<file path="src/rtl/accum_warp_looper_arbiter.sv">
// Round-robin arbiter feeding N_SRC block commands into one registered slot for the AccumWarpLooper index stage.
// Latency: 1 cycle src_ack -> dst_rdy; the slot reloads in the dst_ack cycle with no bubble.
// Backpressure: no grant while the slot is full and unacked, or (ACCUM_ARB_CREDIT_EN) while out of block credits.
module accum_warp_looper_arbiter #(
    parameter int N_SRC        = 4,
    parameter int CMD_BW       = 128,
    parameter int MAX_INFLIGHT = 2,
    localparam int SID_BW      = $clog2(N_SRC),
    localparam int CR_BW       = $clog2(MAX_INFLIGHT + 1)
) (
    input  logic                    i_clk,
    input  logic                    i_rst,
    input  logic [N_SRC-1:0]        src_rdy,
    output logic [N_SRC-1:0]        src_ack,
    input  logic [N_SRC*CMD_BW-1:0] i_cmd,
    output logic                    dst_rdy,
    input  logic                    dst_ack,
    output logic [CMD_BW-1:0]       o_cmd,
    output logic [SID_BW-1:0]       o_srcid,
    input  logic                    i_done,
    output logic [CR_BW-1:0]        o_inflight
);

    logic [SID_BW-1:0] rr_ptr;
    logic [SID_BW-1:0] win_id;
    logic [SID_BW-1:0] nxt_ptr;
    logic [SID_BW:0]   scan;
    logic              found;
    logic              slot_free;
    logic              credit_ok;
    logic              grant;
    logic [CMD_BW-1:0] win_cmd;

    // Cyclic scan starting at the pointer; the first requester seen wins.
    always_comb begin
        found  = 1'b0;
        win_id = '0;
        scan   = '0;
        for (int i = 0; i < N_SRC; i++) begin
            scan = {1'b0, rr_ptr} + (SID_BW+1)'(i);
            if (scan >= (SID_BW+1)'(N_SRC)) begin
                scan = scan - (SID_BW+1)'(N_SRC);
            end
            if (!found && src_rdy[scan[SID_BW-1:0]]) begin
                found  = 1'b1;
                win_id = scan[SID_BW-1:0];
            end
        end
    end

    always_comb begin
        win_cmd = '0;
        for (int k = 0; k < N_SRC; k++) begin
            if (win_id == SID_BW'(k)) begin
                win_cmd = i_cmd[k*CMD_BW +: CMD_BW];
            end
        end
    end

    assign slot_free = !dst_rdy || dst_ack;
    // Held in reset, the arbiter must not hand out acks it will then forget.
    assign grant     = found && slot_free && credit_ok && i_rst;
    assign nxt_ptr   = (win_id == SID_BW'(N_SRC - 1)) ? '0 : win_id + SID_BW'(1);

    always_comb begin
        src_ack = '0;
        for (int k = 0; k < N_SRC; k++) begin
            src_ack[k] = grant && (win_id == SID_BW'(k));
        end
    end

    always_ff @(posedge i_clk or negedge i_rst) begin
        if (!i_rst) begin
            dst_rdy <= 1'b0;
            o_cmd   <= '0;
            o_srcid <= '0;
            rr_ptr  <= '0;
        end else if (grant) begin
            dst_rdy <= 1'b1;
            o_cmd   <= win_cmd;
            o_srcid <= win_id;
            rr_ptr  <= nxt_ptr;
        end else if (dst_ack) begin
            dst_rdy <= 1'b0;
        end
    end

`ifdef ACCUM_ARB_CREDIT_EN
    logic [CR_BW-1:0] inflight_q;
    logic             done_vld;

    // A done with nothing outstanding is stray and must not underflow the count.
    assign done_vld   = i_done && (inflight_q != '0);
    assign credit_ok  = (inflight_q < CR_BW'(MAX_INFLIGHT)) || i_done;
    assign o_inflight = inflight_q;

    always_ff @(posedge i_clk or negedge i_rst) begin
        if (!i_rst) begin
            inflight_q <= '0;
        end else if (grant && !done_vld) begin
            inflight_q <= inflight_q + CR_BW'(1);
        end else if (!grant && done_vld) begin
            inflight_q <= inflight_q - CR_BW'(1);
        end
    end
`else
    logic unused_done;

    assign unused_done = i_done;
    assign credit_ok   = 1'b1;
    assign o_inflight  = '0;
`endif

endmodule

</file>
<file path="config.mk">
export PLATFORM = ihp-sg13g2
export DESIGN_NAME = accum_warp_looper_arbiter
export DESIGN_NICKNAME = d
export VERILOG_FILES = /design/src/rtl/accum_warp_looper_arbiter.sv
export SDC_FILE = /design/constraint.sdc
export NUM_CORES = 1
export LEC_CHECK = 0
export ABC_AREA = 1
export BUFFER_PORTS_ARGS = -buffer_cell sg13g2_buf_2
export CORE_AREA = 18 18 224 227
export DETAILED_ROUTE_END_ITERATION = 10
export DIE_AREA = 0 0 242 245
export HOLD_SLACK_MARGIN = 0.12
export PLACE_DENSITY = 0.88
export REMOVE_ABC_BUFFERS = 1
export SYNTH_ARGS = -nofsm -noshare
export SYNTH_HDL_FRONTEND = slang
export SYNTH_SLANG_ARGS = --single-unit
</file>
<file path="constraint.sdc">
create_clock -name i_clk -period 1.5 [get_ports i_clk]
set_clock_uncertainty 0.15 [all_clocks]
set_input_delay 0.3 -clock i_clk [delete_from_list [all_inputs] [get_ports i_clk]]
set_output_delay 0.3 -clock i_clk [all_outputs]
set_load 0.03 [all_outputs]
</file>
==> results of run 1 <==
[path summary, 6_finish.rpt]
| kind | cells past startpoint | slack [ns] | endpoint | start |
|---|---|---|---|---|
| max | 15 | -0.83 | o_cmd[105]$_DFFE_PN0P_ | rr_ptr[0]$_DFFE_PN0P_ |
| min | 4 | 0.12 | o_cmd[17]$_DFFE_PN0P_ | i_cmd[145] |
| max reg2reg | 15 | -0.83 | o_cmd[105]$_DFFE_PN0P_ | rr_ptr[0]$_DFFE_PN0P_ |
| min reg2reg | 2 | 0.17 | o_srcid[1]$_DFFE_PN0P_ | o_srcid[1]$_DFFE_PN0P_ |
| max in group asynchronous | 5 | 0.22 | o_cmd[110]$_DFFE_PN0P_ | i_rst |
| min in group asynchronous | 3 | 0.32 | o_cmd[91]$_DFFE_PN0P_ | i_rst |
[flip-flops by register name, summed over array words and instances (netlist names)]
register,count
rr_ptr,2
o_srcid,2
dst_rdy,1
o_cmd,128
[routing by layer]
layer | vias up | global-route usage (%) | wire length, um
Metal5 | - | 0.0880 | 1850
Metal3 | 3262 | 30.7 | 45100
Metal2 | 9243 | 53.7 | 47200
Metal1 | 7426 | - | -
Metal4 | 336 | 11.2 | 30100
[final cells by class]
| class | instances | area (um2) | area share, % |
|---|---|---|---|
| Clock buffer | 49 | 1500 | 4.08 |
| Clock inverter | 5 | 27.2 | 0.0737 |
| Inverter | 16 | 112 | 0.305 |
| Multi-Input combinational cell | 1104 | 10200 | 27.6 |
| Sequential cell | 133 | 6520 | 17.7 |
| Tie cell | 2 | 14.5 | 0.0393 |
| Timing Repair Buffer | 1440 | 18500 | 50.2 |
[worst max-delay path, stage by stage, from the launching register on]
cell,delay (ns)
dfrbpq_2,0.24
inv_4,0.07
nand2_1,0.08
nand2_1,0.12
nor2_1,0.15
nand3_1,0.18
buf_1,0.11
buf_1,0.09
nor2b_2,0.11
buf_4,0.12
buf_8,0.11
buf_1,0.11
nand3_1,0.08
nand2_1,0.12
nor2b_1,0.20
a21oi_2,0.14
[kinds of logic after synthesis]
logic type      after synthesis  synth area share, %
simple gates                917                 43.2
compound gates              185                 9.77
buf+inv                     136                 9.72
flops                       133                 37.1
xor+xnor                      2                0.165
other cells                   1               0.0414
[what timing repair did]
action,4_1_cts,5_1_grt
gates resized for setup,77,314
setup endpoints to repair,137,137
hold buffers,454,1
setup buffers,14,28
hold endpoints to repair,129,1
pin swaps,16,71
[cell usage after synthesis]
cell type / number
buf_4: 38
nor2b_1: 139
nand2_1: 214
a21o_1: 1
inv_8: 1
a21oi_1: 175
dfrbpq_1: 133
nand4_1: 1
xor2_1: 1
tielo: 1
nor2_1: 209
nand2_2: 8
nand2b_1: 5
buf_8: 15
inv_4: 1
buf_2: 31
xnor2_1: 1
nand3_1: 335
inv_1: 14
buf_1: 32
a21oi_2: 6
o21ai_1: 3
nor2_2: 6
buf_16: 4
[metrics by stage]
| stage | area, um2 | hold WS (ns) | utilization, % | instances | setup TNS [ns] |
|---|---|---|---|---|---|
| after global routing | 36900 | 0.112 | 86.4 | 2749 | -97.34 |
| after global placement | 25300 | 0.125 | 59.2 | 2197 | -39.50 |
| after CTS | 34700 | 0.121 | 81.2 | 2723 | -49.80 |
| after detailed placement | 25300 | 0.135 | 59.2 | 2201 | -49.10 |
| final | 36900 | 0.125 | 86.4 | 2749 | -91.75 |
| after floorplan | 16000 | 0.205 | - | 1255 | -570.77 |
==> flow_summary.ini, run 1 <==
[run_status]
run_status = finished, violations left
violations = fanout limit, setup timing

[global_routing]
grt_usage_pct = 23.1
grt_pass1_wl_um = 151000
grt_max_degree = 17
grt_pass1_vias = 17700
grt_remaining_overflow = 0
antenna_found_initial = 0

[detailed_routing]
ant_nets = 0
routedWlPerCell_um = 45.2
via_count = 20300
remaining_drc_errors = 0
vias_per_cell = 7.37
drt_iter0_drc = 3475
routed_wl_um = 124000
dr.pass1.iters = 5

[cts]
htreeDepth = 5
cts_buffer_depth = 3
clkTransAtPathRegs_ns = 0.03
insertion_delay_ns = 0.37
root_buffer = buf_8
clock-sinks = 133
cts_buffers = 49
tritoncts = done

[logic_synthesis]
ys_ff_latch = 133
ys_types = 24
synth_top_area_cell = dfrbpq_1
yosysSeqAreaShare_pct = 37.1
ys_top_cells_by_area = dfrbpq_1 37%, nand3_1 17%, a21oi_1 9.0%, nand2_1 8.8%, nor2_1 8.6%
synth_warnings = 1
synth_area_mm2 = 0.0176
synthCells = 1374
synth_top_area_share_pct = 37.1
syn_area_per_cell_um2 = 12.8

[final_layout]
fillers = 1002
final_common_cell = buf_2
layout_common_cells = 722 x buf_2, 455 x dlygate4sd3_1, 335 x nand3_1, 179 x nor2_1, 159 x nand2_1
drive_above_1_share_pct = 41.8
nets = 3266
diodes = 0
syn2layout_area_growth_pct = 110

[sta]
slew_headroom_pct = 87.3
period_share_pct = 156
worst_slack_ns = -0.834
tightestPinTransition_ns = 0.319
rsz0062_at_grt = true
timing_hold_violations_final = 0
fmax_mhz = 428
drv_fanout = 1
setup_viol = 137
slew_violations = 0
fin_crit_ns = 2.33

[worst_setup_path]
end_kind = flip-flop
crit_type = reg2reg
cp.arrival_ns = 2.42
cp.required_ns = 1.58
critPathLaunchType = flip-flop
critPathMaxFanout = 8

[hold_path]
worstHoldPathType = in2reg

[die]
num_tap_cells = 0
num_rows = 55
core_mm2 = 0.0427
initial_utilization_pct = 41.1
die_h_um = 245
dieWidth_um = 242
io_pins = 657
dieArea_mm2 = 0.0593

[placed_design]
hpwl_um = 56800
gp_congestion = 0.656
io_buffers = 653
place_ws_ns = -0.505

[run]
cap_violations = 0
Power of run 1 is left out: the tool's default activity adds up to more than one toggle a clock period on the data nets, which glitch-free logic cannot reach.
==> run 2: changes to the inputs <==
- ABC_AREA: 1 -> default
- CORE_AREA: 18 18 224 227 -> 18 18 216 219
- DIE_AREA: 0 0 242 245 -> 0 0 234 237
- PLACE_DENSITY: 0.88 -> 0.94
- clock period: 1.5 -> 2.53 ns (I/O delays scaled with it)
==> flow_summary.ini, run 2 <==
[run_status]
run_status = finished, violations left
violations = fanout limit

[sta]
drv_fanout = 1
setup_viol = 0
rsz0062_at_grt = false
fin_crit_ns = 2.31
slew_headroom_pct = 83.3
worst_slack_ns = 0.220
slew_violations = 0
tightestPinTransition_ns = 0.419
fmax_mhz = 433
whs_ns = 0.143
period_share_pct = 91.3
timing_hold_violations_final = 0

[final_layout]
fin_util_pct = 65.8
fin_cells = 1901
diodes = 0
nets = 2418
layout_common_cells = 669 x buf_2, 211 x buf_1, 164 x nand3b_1, 138 x inv_1, 133 x dfrbpq_1
final_common_cell = buf_2
design_area_mm2 = 0.0256
syn2layout_area_growth_pct = 37.4
fillers = 1755
largest_registers = o_cmd (128), o_srcid (2), rr_ptr (2)
top_register = o_cmd
multi_input_area_mm2 = 0.00895
seq_area_mm2 = 0.00652
drive_above_1_share_pct = 38.6
largest_reg_flops = 128

[die]
dieWidth_um = 234
core_mm2 = 0.0389
io_pins = 657
initial_utilization_pct = 47.9
die_h_um = 237
num_tap_cells = 0
dieArea_mm2 = 0.0555
num_rows = 52

[worst_setup_path]
r2r_cells = 9
r2r_end = o_cmd[121]$_DFFE_PN0P_
rrSetupSlack_ns = 0.45
crit_type = reg2out
critPathMaxFanout = 8
cp.arrival_ns = 1.65
cp.required_ns = 1.87
reg2reg_from = rr_ptr[1]$_DFFE_PN0P_
end_kind = output port
critPathLaunchType = flip-flop

[cts]
insertion_delay_ns = 0.37
postCtsResizedCells = 0
clock-sinks = 133
cts_hold_buf = 0
root_buffer = buf_8
post-cts-setup-buffers = 0
cts_buffer_depth = 3
clkTransAtPathRegs_ns = 0.03
tritoncts = done
htreeDepth = 5
cts_buffers = 49

[detailed_routing]
dr.pass1.iters = 5
ant_nets = 0
routed_wl_um = 65500
wl_metal2_um = 29800
highest_layer = Metal5
via_count = 12500
wl_metal4_um = 5170
drt_iter0_drc = 1499
remaining_drc_errors = 0
vias_per_cell = 6.57
routedWlPerCell_um = 34.5
metal3_length_um = 30500

[logic_synthesis]
synth_top_area_cell = dfrbpq_1
synth_warnings = 1
synth_top_area_share_pct = 35.0
synthTopCellsByCount = 164 x nand3b_1, 133 x dfrbpq_1, 133 x inv_1
ys_ff_latch = 133
yosysSeqAreaShare_pct = 35.0
ys_top_cells_by_area = dfrbpq_1 35%, mux2_1 13%, nand3b_1 11%, a221oi_1 10%, a22oi_1 7.5%
synth-main-ff-cell = dfrbpq_1
syn_area_per_cell_um2 = 17.0
synth_area_mm2 = 0.0186
synthCells = 1093
ys_types = 27
synth.most_common_cell = nand3b_1

[power_and_ir_drop]
p_leak_nw = 1070
ir_drop_v = 0.00926
p_per_area_mw_per_mm2 = 385

[placed_design]
io_buffers = 653
dpl_cell_area_mm2 = 0.0240
gp_congestion = 0.652
hpwl_um = 56000
place.detailed.instances = 1847
place_ws_ns = 0.281

[global_routing]
grt_pass1_vias = 11900
grt_max_degree = 17
grt_pass1_wl_um = 92100
grt_remaining_overflow = 0
antenna_found_initial = 0
grt_usage_pct = 14.7

[hold_path]
hold_end = o_cmd[30]$_DFFE_PN0P_
whs_path_depth = 2
hold_start = o_cmd[30]$_DFFE_PN0P_
worstHoldPathType = reg2reg

[run]
cap_violations = 0
run 2: cell types whose count changed after synthesis, sizes merged, moves of 2 or more:
cell	previous run	this run
nor2b	139	4
nand2	222	4
buf	120	139
mux2	0	130
o21ai	3	100
nand3b	0	164
a21oi	181	7
a221oi	0	130
nor2	215	6
a22oi	0	128
inv	16	134
and2	0	3
nor3	0	2
nand3	335	1
run 2: area by class of cell:
cell class              count  share of cell area [%]
clock buffers              49                    5.88
repair buffers            892                    30.6
clock inverters             5                   0.106
multi-input cells         686                    35.0
inverters                 134                    2.86
flip-flops and latches    133                    25.5
tie cells                   2                  0.0568
run 2: through the flow:
| step | power [mW] | setup TNS [ns] |
|---|---|---|
| floorplan | 6.97 | -718.82 |
| global placement | 7.00 | 0 |
| detailed placement | 7.14 | 0 |
| CTS | 9.81 | 0 |
| global route | 10.2 | 0 |
| finish | 9.84 | 0 |
run 2: how the worst max path moves through the flow:
stage | startpoint | endpoint | slack (ns) | cells after the start
after global placement | src_rdy[0] | o_cmd[67]$_DFFE_PN0P_ | 0.38 | 10
after floorplan | src_rdy[2] | src_ack[3] | -5.72 | 4
after detailed placement | src_rdy[0] | o_cmd[41]$_DFFE_PN0P_ | 0.28 | 10
after CTS | rr_ptr[1]$_DFFE_PN0P_ | src_ack[3] | 0.25 | 6
final | rr_ptr[1]$_DFFE_PN0P_ | src_ack[3] | 0.22 | 6
after global routing | rr_ptr[1]$_DFFE_PN0P_ | src_ack[3] | 0.13 | 6
run 2: cell families (layout without fill, tap and decap cells):
group	count (synthesis)	after routing	share of synthesized area, %
other cells	1	2	0.0390
mux	130	130	12.7
flops	133	133	35.0
compound gates	365	365	22.9
buf+inv	273	1080	16.9
simple gates	191	191	12.5
run 2: where the power goes:
| part | total [mW] | switching (mW) | internal, mW |
|---|---|---|---|
| combinational | 3.47 | 2.01 | 1.45 |
| clock | 2.64 | 0.767 | 1.88 |
| sequential | 3.73 | 0.199 | 3.53 |
run 2: routing by layer:
metal	track usage (%)	vias to the layer above
Metal1	-	5850
Metal2	35.9	5810
Metal3	23.9	833
Metal4	0.510	4
Metal5	0	-
run 2: worst max-delay path, cell delays in order, from the launching register on:
cell and delay [ns]:
dfrbpq_1 0.21, buf_1 0.16, inv_1 0.12, nor2_1 0.08
a221oi_1 0.38, and3_1 0.21, buf_2 0.13
Note: power is estimated with default switching activity, not from simulation.
==> run 3: changes to the inputs <==
- ABC_AREA: default -> 1
- CORE_AREA: 18 18 216 219 -> 18 18 213 216
- DIE_AREA: 0 0 234 237 -> 0 0 231 234
- PLACE_DENSITY: 0.94 -> 0.93
==> flow_summary.ini, run 3 (synthesis results as in run 1) <==
[cts]
clock-sinks = 133
clkTransAtPathRegs_ns = 0.02
cts_buffer_depth = 3
insertion_delay_ns = 0.36
cts_buffers = 49
tritoncts = done
cts_hold_buf = 0
htreeDepth = 5
root_buffer = buf_8

[die]
num_tap_cells = 0
core_mm2 = 0.0382
dieArea_mm2 = 0.0541
initial_utilization_pct = 45.9
die_h_um = 234
io_pins = 657
dieWidth_um = 231
num_rows = 52

[final_layout]
nets = 2703
final_common_cell = buf_2
largest_reg_flops = 128
syn2layout_area_growth_pct = 43.6
fillers = 1949
seq_area_mm2 = 0.00652
layout_common_cells = 672 x buf_2, 335 x nand3_1, 214 x nand2_1, 209 x nor2_1, 196 x buf_1
largest_registers = o_cmd (128), o_srcid (2), rr_ptr (2)
multi_input_area_mm2 = 0.00932
drive_above_1_share_pct = 34.5
diodes = 0
top_register = o_cmd

[global_routing]
grt_remaining_overflow = 0
busiest_layer = Metal2
grt_use_metal4_pct = 1.20
grt_usage_pct = 14.8
grt_pass1_vias = 12500
metal3_usage_pct = 24.3
grt_pass1_wl_um = 91700
metal2_usage_pct = 35.1
grt_max_degree = 17
antenna_found_initial = 0

[sta]
fmax_mhz = 415
rsz0062_at_grt = true
timing_hold_violations_final = 0
slew_violations = 0
worst_slack_ns = 0.121
fin_crit_ns = 2.41
tightestPinTransition_ns = 0.261
drv_fanout = 1
period_share_pct = 95.2
slew_headroom_pct = 89.6
setup_viol = 0

[detailed_routing]
dr.pass1.iters = 5
ant_nets = 0
drt_iter0_drc = 1119
vias_per_cell = 5.91
via_count = 12900
remaining_drc_errors = 0
routed_wl_um = 63400
routedWlPerCell_um = 29.0

[worst_setup_path]
r2r_end = o_cmd[124]$_DFFE_PN0P_
critPathMaxFanout = 8
end_kind = output port
critPathLaunchType = flip-flop
crit_path_start = rr_ptr[0]$_DFFE_PN0P_
r2r_cells = 17
rrSetupSlack_ns = 0.22
cp.required_ns = 1.87
reg2reg_from = rr_ptr[0]$_DFFE_PN0P_
cp.arrival_ns = 1.75
crit_type = reg2out

[placed_design]
io_buffers = 653
hpwl_um = 53900
place_ws_ns = 0.0718
gp_congestion = 0.640

[hold_path]
hold_end = o_srcid[0]$_DFFE_PN0P_
hold_start = o_srcid[0]$_DFFE_PN0P_
worstHoldPathType = reg2reg
whs_path_depth = 2

[run_status]
run_status = finished, violations left
violations = fanout limit

[run]
cap_violations = 0
-- run 3: changes by cell type in the layout (fill, tap and decap cells not counted), moves of 135 or more --
cell      before  now
nand3_1        1  335
nand2_1        4  214
nor2_1         6  209
a21oi_1        5  175
nand3b_1     164    0
nor2b_1        4  139
-- run 3: worst max-delay path, cell delays in order, from the launching register on --
cell and delay [ns]:
dfrbpq_2 0.23, buf_2 0.16, nand2_1 0.09, inv_1 0.04, nor2_1 0.05, nor2_1 0.08, nor2_2 0.05, nand3_1 0.05
nand3_1 0.18, buf_1 0.13, nor2_2 0.09, nand2_1 0.08, inv_1 0.04, buf_2 0.12
-- run 3: timing repair --
item | CTS | global route
pin swaps | 1 | 1
gates resized for setup | 3 | 3
endpoints found under the setup margin | 3 | 6
setup buffers | 0 | 1
-- run 3: through the flow --
step / setup TNS (ns) / instance area, um2 / cells / hold slack [ns] / util, %
after floorplan: -445.77 / 16000 / 1255 / 0.205 / -
final: 0 / 25200 / 2186 / 0.147 / 65.9
after global placement: 0 / 23600 / 2131 / 0.129 / 61.9
after global routing: -0.0288 / 25200 / 2186 / 0.166 / 65.9
after CTS: 0 / 25200 / 2185 / 0.144 / 65.9
after detailed placement: 0 / 23600 / 2131 / 0.137 / 61.9
-- run 3: worst max-delay path by stage --
stage,endpoint,slack [ns],depth (start not counted)
2_1_floorplan,o_cmd[104]$_DFFE_PN0P_,-3.48,11
3_3_place_gp,o_cmd[34]$_DFFE_PN0P_,0.20,15
3_5_place_dp,o_cmd[124]$_DFFE_PN0P_,0.07,17
4_1_cts,src_ack[3],0.0009,11
5_1_grt,src_ack[3],-0.02,11
6_report,src_ack[1],0.12,13
-- run 3: area by class of cell --
class                      instances  area share [%]
tie                                2          0.0576
timing repair buffer             877            30.6
sequential                       133            25.9
inverter                          16           0.425
multi-input combinational       1104            37.0
clock buffer                      49            5.97
clock inverter                     5           0.108
-- run 3: per-layer routing --
layer / routed length (um) / vias up
Metal1: - / 6296
Metal2: 29600 / 5858
Metal3: 29000 / 754
Metal4: 4720 / 4
Metal5: 5 / -
Power of run 3 is left out for the same reason.
